==> src/rtl/counter_sched_if.sv <==
// Control/status bundle for counter_sched.
// The master drives the requests and config, the slave (the sequencer) returns
// the count and status.
interface counter_sched_if #(
   parameter int WIDTH = 8
);
   logic             start;
   logic             stop;
   logic             hold;
   logic             tick;
   logic [WIDTH-1:0] cfg_limit;
   logic             cfg_mode;
   logic [WIDTH-1:0] count;
   logic             busy;
   logic             done;
   logic             err;
   logic [1:0]       state;

   modport master (
      output start, stop, hold, tick, cfg_limit, cfg_mode,
      input  count, busy, done, err, state
   );

   modport slave (
      input  start, stop, hold, tick, cfg_limit, cfg_mode,
      output count, busy, done, err, state
   );
endinterface

==> src/rtl/counter_sched.sv <==
// Count-sequencing controller.
// It arms, paces, pauses and terminates an up-count against a limit that is
// latched when start is accepted. It runs in one-shot or auto-reload mode.
// Every output comes straight from a register, so there is no combinational
// path from the inputs to the outputs.
module counter_sched #(
   parameter int WIDTH = 8
) (
   input  logic            clk,
   input  logic            rst,
   counter_sched_if.slave  bus
);

   typedef enum logic [1:0] {
      S_IDLE = 2'b00,
      S_RUN  = 2'b01,
      S_HOLD = 2'b10,
      S_DONE = 2'b11
   } state_t;

   state_t           state_q;
   logic [WIDTH-1:0] count_q;
   logic [WIDTH-1:0] limit_q;
   logic             mode_q;
   logic             busy_q;
   logic             done_q;
   logic             err_q;

   // A start request is only legal with a non-zero limit.
   logic start_ok;
   assign start_ok = (bus.cfg_limit != '0);

   // The count has reached the latched limit, so a tick here is terminal.
   logic at_limit;
   assign at_limit = (count_q == limit_q);

   // Sequencer FSM.
   // Within a cycle the priority is stop > start > hold > tick. The done and
   // err pulses fall to zero unless they are re-armed in this cycle.
   always_ff @(posedge clk) begin
      if (rst) begin
         state_q <= S_IDLE;
         count_q <= '0;
         limit_q <= '0;
         mode_q  <= 1'b0;
         busy_q  <= 1'b0;
         done_q  <= 1'b0;
         err_q   <= 1'b0;
      end else begin
         done_q <= 1'b0;
         err_q  <= 1'b0;
         if (bus.stop) begin
            // In IDLE, stop still wins arbitration but leaves everything as it is.
            if (state_q != S_IDLE) begin
               state_q <= S_IDLE;
               count_q <= '0;
               busy_q  <= 1'b0;
            end
         end else if (bus.start) begin
            if (start_ok) begin
               // Arm, or restart from any state. A tick in this same cycle is dropped.
               limit_q <= bus.cfg_limit;
               mode_q  <= bus.cfg_mode;
               count_q <= '0;
               state_q <= S_RUN;
               busy_q  <= 1'b1;
            end else begin
               // Rejected: only the error pulse changes.
               err_q <= 1'b1;
            end
         end else begin
            unique case (state_q)
               S_RUN: begin
                  if (bus.hold) begin
                     state_q <= S_HOLD;
                  end else if (bus.tick) begin
                     if (at_limit) begin
                        done_q <= 1'b1;
                        if (mode_q) begin
                           count_q <= '0;
                        end else begin
                           state_q <= S_DONE;
                           busy_q  <= 1'b0;
                        end
                     end else begin
                        count_q <= count_q + WIDTH'(1);
                     end
                  end
               end
               S_HOLD: begin
                  // Ticks seen in HOLD are discarded, not queued up.
                  if (!bus.hold) begin
                     state_q <= S_RUN;
                  end
               end
               S_DONE: begin
                  // Park here with count at the limit until start, stop or rst.
               end
               default: begin
                  // IDLE: ticks have no effect.
               end
            endcase
         end
      end
   end

   assign bus.count = count_q;
   assign bus.state = state_q;
   assign bus.busy  = busy_q;
   assign bus.done  = done_q;
   assign bus.err   = err_q;

endmodule

==> src/flat_wrapper.sv <==
// flat-port wrapper written by rule: the top's interface ports become plain ports
module counter_sched_flat 
#(
   parameter int WIDTH = 8
)
  (clk, rst, bus_start, bus_stop, bus_hold, bus_tick, bus_cfg_limit, bus_cfg_mode, bus_count, bus_busy, bus_done, bus_err, bus_state);
  counter_sched_if #(.WIDTH(WIDTH)) bus_i ();
  input  logic clk;
  input  logic rst;
  input wire logic [$bits(bus_i.start)-1:0] bus_start;
  input wire logic [$bits(bus_i.stop)-1:0] bus_stop;
  input wire logic [$bits(bus_i.hold)-1:0] bus_hold;
  input wire logic [$bits(bus_i.tick)-1:0] bus_tick;
  input wire logic [$bits(bus_i.cfg_limit)-1:0] bus_cfg_limit;
  input wire logic [$bits(bus_i.cfg_mode)-1:0] bus_cfg_mode;
  output wire logic [$bits(bus_i.count)-1:0] bus_count;
  output wire logic [$bits(bus_i.busy)-1:0] bus_busy;
  output wire logic [$bits(bus_i.done)-1:0] bus_done;
  output wire logic [$bits(bus_i.err)-1:0] bus_err;
  output wire logic [$bits(bus_i.state)-1:0] bus_state;
  assign bus_i.start = bus_start;
  assign bus_i.stop = bus_stop;
  assign bus_i.hold = bus_hold;
  assign bus_i.tick = bus_tick;
  assign bus_i.cfg_limit = bus_cfg_limit;
  assign bus_i.cfg_mode = bus_cfg_mode;
  assign bus_count = bus_i.count;
  assign bus_busy = bus_i.busy;
  assign bus_done = bus_i.done;
  assign bus_err = bus_i.err;
  assign bus_state = bus_i.state;
  counter_sched #(.WIDTH(WIDTH)) u_core (.clk(clk), .rst(rst), .bus(bus_i));
endmodule
==> config.mk <==
export PLATFORM = ihp-sg13g2
export DESIGN_NAME = counter_sched_flat
export DESIGN_NICKNAME = d
export VERILOG_FILES = /design/src/rtl/counter_sched_if.sv /design/src/rtl/counter_sched.sv /design/src/flat_wrapper.sv
export SDC_FILE = /design/constraint.sdc
export NUM_CORES = 1
export LEC_CHECK = 0
export BUFFER_PORTS_ARGS = -buffer_cell sg13g2_buf_2
export CAP_MARGIN = 20
export CORE_MARGIN = 25
export CORE_UTILIZATION = 55
export DETAILED_ROUTE_END_ITERATION = 12
export GPL_TIMING_DRIVEN = 0
export PLACE_DENSITY = 0.81
export SLEW_MARGIN = 20
export SYNTH_ARGS = -nofsm -noshare
export SYNTH_HDL_FRONTEND = slang
export SYNTH_SLANG_ARGS = --single-unit
==> constraint.sdc <==
create_clock -name clk -period 2.9 [get_ports clk]
set_input_delay 0.29 -clock clk [delete_from_list [all_inputs] [get_ports clk]]
set_output_delay 0.29 -clock clk [all_outputs]
set_load 0.02 [all_outputs]
* After elaboration in Yosys (flattened, before gate mapping) *
Cells that the tools add are included.

word-level totals
  register bits = 22
  bits of input ports = 15
  output and inout port bits = 13
  logic and storage cells = 66

operators by class
  add/subtract/negate cells = 1
  equal/unequal tests = 12
  mux-type cells = 30
  bitwise operators = 4
  reductions and logical operators = 12

operators with widths
  operator               number
  $mux W8                9
  $mux W2                9
  $reduce_and A7 Y1      2
  $mux W1                11
  $ne A5 B5 Y1 const B   2
  $reduce_bool A3 Y1     3
  $add A8 B1 Y8 const B  1
  $eq A8 B8 Y1           1
  $reduce_bool A8 Y1     1
  $ne A3 B3 Y1 const B   2
  $reduce_and A6 Y1      1
  $reduce_or A6 Y1       1
  $ne A5 B4 Y1 const B   1
  $ne A4 B3 Y1 const B   1
  $ne A4 B4 Y1 const B   1
  $not A1 Y1             4
  $pmux W2 S2            1
  $reduce_bool A4 Y1     1
  $ne A3 B1 Y1 const B   1
  $reduce_and A3 Y1      1
  $reduce_or A3 Y1       1
  $eq A2 B1 Y1 const B   1
  $eq A2 B2 Y1 const B   1
  $ne A2 B1 Y1 const B   1
  $reduce_bool A2 Y1     1

* Longest topological paths before layout *
Gate-level depths: netlist of run 1.

  depth after elaboration = 7
  mapped depth = 7
  mapped depth without buffers = 5

* Worst setup path after synthesis of run 1 *
No wires, ideal clock.

  kind = flip-flop to flip-flop
  start = register u_core.count_q[3] (netlist: u_core.bus.count[3])
  end = register u_core.count_q[4] (netlist: u_core.bus.count[4])
  setup time = 127 ps
  data arrival time = 1002 ps
  required time = 2773 ps
  setup slack = 1771 ps
  stages on the path, launching flop included = 7
  path buffers = 1
  period minus slack after synthesis = 1129 ps
  cell sequence = dfrbpq_1 > xnor2_1 > nand4_1 > or4_1 > and2_1 > buf_4 > o21ai_1

on the way
  word-level cells in the longest chain between the ends = 7
  elaborated cells on any way between the ends = 10
  those cells by class = 1 x add/sub; 2 x eq/ne; 6 x mux; 1 x reduce/logical

ends and longest elaborated chain
  item                                           line                                      source
  start, declared                                counter_sched.sv:22                       logic [WIDTH-1:0] count_q;
  start signal, assigned                         counter_sched.sv:86                       count_q <= count_q + WIDTH'(1);
  $add A8 B1 Y8 or $eq A8 B8 Y1 (tied branches)  counter_sched.sv:86, counter_sched.sv:35
  $mux W8                                        counter_sched.sv:77                       if (at_limit) begin
  $mux W8                                        counter_sched.sv:76                       end else if (bus.tick) begin
  $mux W8                                        counter_sched.sv:74                       if (bus.hold) begin
  $mux W8                                        counter_sched.sv:72                       unique case (state_q)
  $mux W8                                        counter_sched.sv:59                       end else if (bus.start) begin
  $mux W8                                        counter_sched.sv:52                       if (bus.stop) begin

Parallel ways exist; a longest one is shown, timed or not. The select of a mux whose other input is x is not followed.
A chain may end at the register's enable or synchronous reset.

* Worst setup path after layout of run 1 *
  start = input bus_stop
  end = register u_core.mode_q

on the way
  word-level cells in the longest chain between the ends = 2

ends and longest elaborated chain
  item                         line                 source
  start, declared              flat_wrapper.sv:11   input wire logic [$bits(bus_i.stop)-1:0] bus_stop;
  $not A1 Y1 (no line)         --
  $reduce_and A3 Y1 (no line)  --
  end signal, assigned         counter_sched.sv:63  mode_q <= bus.cfg_mode;
  end, declared                counter_sched.sv:24  logic mode_q;

No other way between the ends.

==> results of run 1 <==
==> layout make-up <==
type,count,area share [%]
repair buffers,30,9.43
plain buffers,4,1.94
tie cells,22,5.68
flip-flops and latches,22,38.3
clock inverters,2,0.387
inverters,13,2.52
multi-input cells,113,40.1
clock buffers,5,1.61
==> flip-flops by register name (all words and copies together) (netlist names) <==
name	cells
u_core.bus.busy	1
u_core.bus.count	8
u_core.bus.done	1
u_core.bus.err	1
u_core.bus.state	2
u_core.limit_q	8
u_core.mode_q	1
==> layer usage <==
| metal | GRT usage, % | vias up | share of wire [%] |
|---|---|---|---|
| Metal1 | - | 638 | - |
| Metal2 | 12.9 | 503 | 55 |
| Metal3 | 7.45 | 21 | 42 |
| Metal4 | 0.257 | 0 | 2.4 |
| Metal5 | 0 | - | 0 |
==> metrics by stage <==
stage,hold WS (ns),cells,worst slack (ns),total power [W],utilization (%)
after floorplan,0.286,174,1.77,0.000466,-
after global placement,0.287,200,1.59,0.000482,70.1
after global routing,0.240,211,1.53,0.000600,72.2
after detailed placement,0.302,204,1.40,0.000486,70.8
after CTS,0.249,211,1.61,0.000582,72.2
final,0.255,211,1.59,0.000580,72.2
==> synthesized netlist by cell type (all sizes together), types with 2 or more instances <==
cell	count
a21oi	13
a22oi	4
and2	11
and4	3
buf	4
dfrbpq	22
inv	13
mux2	4
nand2	14
nand3	3
nand4	4
nor2	12
nor2b	5
nor3	6
nor4	2
o21ai	16
or4	4
xnor2	8
==> worst min-delay path, stage by stage <==
cell	delay (ns)
buf_2	0.06
nand2_1	0.03
a21oi_1	0.05
==> power by group through the flow <==
stage | logic, W | registers, W | clock network, W
2_1_floorplan | 0.0000372 | 0.000429 | 0
6_report | 0.0000579 | 0.000421 | 0.000101
4_1_cts | 0.0000570 | 0.000421 | 0.000104
3_3_place_gp | 0.0000533 | 0.000429 | 0
3_5_place_dp | 0.0000567 | 0.000429 | 0
5_1_grt | 0.0000643 | 0.000421 | 0.000115
==> how the worst min path moves through the flow <==
stage,end,depth (start not counted)
2_1_floorplan,u_core.limit_q[4],2
3_3_place_gp,u_core.bus.busy,2
3_5_place_dp,u_core.limit_q[5],2
4_1_cts,u_core.limit_q[3],3
5_1_grt,u_core.limit_q[3],3
6_report,u_core.limit_q[3],3
==> cell families (layout without fill, tap and decap cells) <==
kind of cell | count (synthesis) | after routing | share of synthesized area (%)
flops | 22 | 22 | 46.1
simple gates | 67 | 67 | 26.4
xor+xnor | 8 | 8 | 4.97
buf+inv | 17 | 54 | 5.36
other cells | 1 | 22 | 0.311
mux | 4 | 4 | 3.11
compound gates | 34 | 34 | 13.7
==> results.md, run 1 <==
- Final WL: 4580 µm
- Outcome: finished, final reports clean
- Leakage power: 80.1 nW
- Max clock buf depth: 2
- Avg Vias per Cell: 5.51
- Crit-path max FO: 8
- Placed cell area: 0.00275 mm²
- Routed length on Metal4: 111 µm
- Final Cycle Share: 45.0%
- Die Height: 115 µm
- Clk_skew: 0.0153 ns
- CP Class: primary input to flip-flop
- P per Cell Area: 206 mW/mm²
- Max-fanout violation count: 0
- CTS tree: done
- CTS root buf: buf_2
- Worst-Skew Late Latency: 0.20 ns
- CP most frequent cell: buf_1
- Max stage delay on crit path: 0.20 ns
- Switching Fraction: 17.4%
- Area grow syn2layout: 20.3%
- TNS Setup: 0 ns
- Post-layout nets: 226
- Mean Syn Cell Area: 15.3 µm²
- Via Count: 1162
- Cell family with most CP delay: buffers and inverters
- Hold Crit Start: bus_cfg_limit[3]
- Core area: 0.00389 mm²
- Row count: 16
- RSZ-0062 raised after global routing: no
- Share of layout cells above drive strength 1: 16.6%
- WP data arrival: 1.39 ns
- Internal power: 0.000479 W
- Gates resized, CTS repair: 0
- Commonest non-fill, non-tap cells in the layout: buf_2, dfrbpq_1, tiehi
- DP HPWL: 3750 µm
- FF/Latch Area: 0.00108 mm²
- Slew Limit Headroom: 86.8%
- Yosys synthesis warning count: 1
- CTS Buf Count: 5
- Antenna viol nets, final: 0
- Fmax: 766 MHz
- Total GRT Usage: 4.98%
- CP required: 2.99 ns
- Fin crit period: 1.31 ns
- Largest net degree at the start of global routing: 9
- Hold WC Path Type: primary input to flip-flop
- # H-tree levels: 2
- Design area: 0.00281 mm²
- Reg power frac: 72.6%
- Drt drc: 0
- Initial DRC count: 59
- DR WL/cell: 21.7 µm
- Max cap viols: 0
- Slew of the pin with the lowest slew margin: 0.331 ns
- Clock power frac: 17.4%
- IO buf count: 26
- Critical Path Stages: 9
- Comb power frac: 10.0%
- Synth area leader: dfrbpq_1
- I/O pins: 28
- Sw Pwr: 0.000101 W
- CP Launch Point: bus_stop
- FF-to-FF End: u_core.bus.count[7]
- Mapped Area: 0.00234 mm²
- Worst R2R Start: u_core.bus.count[3]
- CTS clk-pin slew, worst paths: 0.08 ns
- Synth top area cells: dfrbpq_1, o21ai_1, a21oi_1, xnor2_1, nand2_1
- Commonest non-fill, non-tap cell in the layout: buf_2
- Reg2Reg Setup Slack: 1.65 ns
- Worst Setup EP: u_core.mode_q
- Post-CTS Setup Repair Bufs: 0
- Yosys top cell area share: 46.1%
- Crit start category: primary input
- Crit path buffers/inverters: 5
- Synth Instances: 153
- Top_reg_cell synth: dfrbpq_1
- Die width: 115 µm
- DRT Metal2 WL: 2540 µm
- Worst R2R Path Depth: 6
- Hold buffer count at cts: 0
- Fillers: 193
- Antenna Cells: 0
- Highest-delay cell along the critical path: mux2_1
- Seq/Total Area, Yosys: 46.1%
- Max Slew Vio Count: 0
- Initial antenna violation count: 0
- Final GP Congestion: 0.501
- CP cell instances: buf_8 -> buf_1 -> nor2b_2 -> buf_1 -> o21ai_1 -> buf_2 -> buf_1 -> mux2_1 -> and2_1
- Total grt overflow: 0
- Metal3 WL: 1930 µm
- CP Capture Type: flip-flop
- VDD IR max: 0.00153 V
- Vias in the first global route: 1160
- First-pass GRT wire length: 7070 µm
- CTS sink cnt: 22
- Yosys reg bits: 22
- Multi-input logic area: 0.00113 mm²
- # setup viols final: 0
- Synth cell types: 27
- Drt first pass iters: 4
- # Taps: 0
- Initial Utilization: 60.1%
- DIE AREA: 0.0133 mm²
- Final hold violation count: 0
Note: power is estimated with default switching activity, not from simulation.
==> inputs of run 2 (changes only) <==
ABC_AREA = 1   (was default)
CORE_UTILIZATION = 49   (was 55)
PLACE_DENSITY = 0.76   (was 0.81)
clock period = 1.15 ns   (was 2.9 ns; I/O delays follow)
==> results.md, run 2 <==
- First-pass GRT wire length: 7030 µm
- Commonest non-fill, non-tap cell in the layout: buf_2
- # H-tree levels: 2
- CP required: 1.23 ns
- Max-fanout violation count: 0
- Vias in the first global route: 1130
- Hold WC Path Type: primary input to flip-flop
- RSZ-0062 raised after global routing: yes
- # Taps: 0
- Drt first pass iters: 4
- Commonest non-fill, non-tap cells in the layout: buf_2, nand2_1, inv_1
- Post-layout nets: 240
- DR WL/cell: 19.7 µm
- CTS clk-pin slew, worst paths: 0.06 ns
- Via Count: 1157
- Mapped Area: 0.00229 mm²
- Row count: 17
- Mean Syn Cell Area: 14.1 µm²
- DIE AREA: 0.0140 mm²
- WHS: 0.0959 ns
- Total grt overflow: 0
- Fin util: 65.3%
- Top cells by count, synth: nand2_1, dfrbpq_1, inv_1, nor2_1
- Antenna Cells: 0
- Outcome: finished, final reports clean
- CTS Buf Count: 5
- CTS sink cnt: 22
- Seq/Total Area, Yosys: 47.0%
- Hold buffer count at cts: 0
- Largest net degree at the start of global routing: 9
- Initial Utilization: 52.7%
- Slew Limit Headroom: 92.8%
- Crit start category: flip-flop
- DP HPWL: 3610 µm
- Leakage power: 102 nW
- I/O pins: 28
- Top_reg_cell synth: dfrbpq_1
- IO buf count: 27
- Initial DRC count: 75
- Final WL: 4440 µm
- Simple-Gate Fraction of Synth Area: 27.6%
- WP data arrival: 1.21 ns
- Yosys reg bits: 22
- Crit-path max FO: 8
- Initial antenna violation count: 0
- Xor and xnor fraction of the mapped netlist area: 6.33%
- Synth top area cells: dfrbpq_1, nand2_1, a21oi_1, o21ai_1, nor2_1
- CTS tree: done
- Avg Vias per Cell: 5.14
- Yosys synthesis warning count: 1
- Compound-Gate Fraction of Synth Area: 12.7%
- CTS root buf: buf_2
- Synth cell types: 21
- Synth Instances: 163
- P per Cell Area: 549 mW/mm²
- Synth area leader: dfrbpq_1
- Worst-Skew Late Latency: 0.20 ns
- CP Capture Type: flip-flop
- Max clock buf depth: 2
- Fillers: 253
- Antenna viol nets, final: 0
- Final hold violation count: 0
- Slew of the pin with the lowest slew margin: 0.180 ns
- Yosys top cell area share: 47.0%
- CP Class: flip-flop to flip-flop
- # setup viols final: 0
- Largest family of logic cells by synthesized area: simple AND/OR/NAND/NOR gates
- Share of layout cells above drive strength 1: 26.2%
- Fmax: 879 MHz
- Core area: 0.00435 mm²
- Die width: 118 µm
- Total GRT Usage: 4.56%
- Final Cycle Share: 98.9%
- Fin crit period: 1.14 ns
- Max Slew Vio Count: 0
- Max cap viols: 0
- Drt drc: 0
- Clk_skew: 0.00605 ns
- Final GP Congestion: 0.516
- Area grow syn2layout: 24.0%
- Mux contribution to synthesized area: 0%
- VDD IR max: 0.00435 V
- Die Height: 118 µm
- Cell with the most instances after synthesis: nand2_1
==> run 2: changes by cell type in the layout (fill, tap and decap cells not counted), sizes merged, moves of 8 or more <==
cell	change
inv	+8
nand2	+14
nor2	+11
and2	-11
==> run 2: through the flow <==
stage / setup WS [ns] / area, µm² / total power [W] / cells / setup TNS (ns)
after CTS: 0.00727 / 2780 / 0.00156 / 221 / 0
final: 0.0130 / 2840 / 0.00156 / 225 / 0
after detailed placement: -0.0825 / 2710 / 0.00131 / 214 / -0.481
after global routing: -0.0465 / 2840 / 0.00163 / 225 / -0.269
after global placement: 0.0429 / 2690 / 0.00130 / 211 / 0
after floorplan: 0.0853 / 2440 / 0.00124 / 184 / 0
==> run 2: report_power, final <==
group	switching, W	total (W)	internal, W
Clock	0.000159	0.000251	0.0000921
Sequential	0.0000181	0.00109	0.00107
Combinational	0.000132	0.000219	0.0000866
==> run 2: per-layer routing <==
layer   wire, µm  up-vias  track usage [%]
Metal1         -      637                -
Metal2      2510      494             12.2
Metal3      1820       26             6.73
Metal4       110        0                0
Metal5         0        -                0
==> run 2: repair_timing <==
item / 4_1_cts / 5_1_grt
setup endpoints to repair: 7 / 10
setup buffers: 0 / 4
pin swaps: 1 / 4
resized for setup: 7 / 9
==> run 2: area by class of cell <==
type | instances | area (µm²) | area share (%)
Sequential cell | 22 | 1100 | 38.6
Multi-Input combinational cell | 116 | 1090 | 38.3
Timing Repair Buffer | 34 | 303 | 10.7
Tie cell | 22 | 160 | 5.62
Inverter | 21 | 114 | 4.02
Clock buffer | 5 | 45.4 | 1.60
Buffer | 3 | 25.4 | 0.894
Clock inverter | 2 | 10.9 | 0.383
==> run 2: cell families (layout without fill, tap and decap cells) <==
| kind of cell | after synthesis | after routing |
|---|---|---|
| buffers and inverters | 24 | 65 |
| flip-flops | 22 | 22 |
| other | 1 | 22 |
| AND/OR/NAND/NOR | 74 | 74 |
| XOR/XNOR | 10 | 10 |
| AO/OA/AOI/OAI | 32 | 32 |
==> run 2: path summary, 6_finish.rpt <==
path	start	endpoint	slack [ns]	cells past startpoint
hold reg to reg	u_core.bus.busy	u_core.bus.busy	0.31	2
setup / recovery	u_core.bus.count[6]	u_core.bus.count[6]	0.01	8
setup reg to reg	u_core.bus.count[6]	u_core.bus.count[6]	0.01	8
hold / removal	rst	u_core.bus.count[6]	0.1	2
==> run 2: worst max-delay path, cell delays in order (launching register included) <==
cell and delay (ns):
dfrbpq_2 0.23, xnor2_1 0.10, nand2_1 0.08, nor2_2 0.10
nand4_1 0.18, nand2_2 0.07, buf_4 0.12, nand2_1 0.06
a21oi_1 0.07
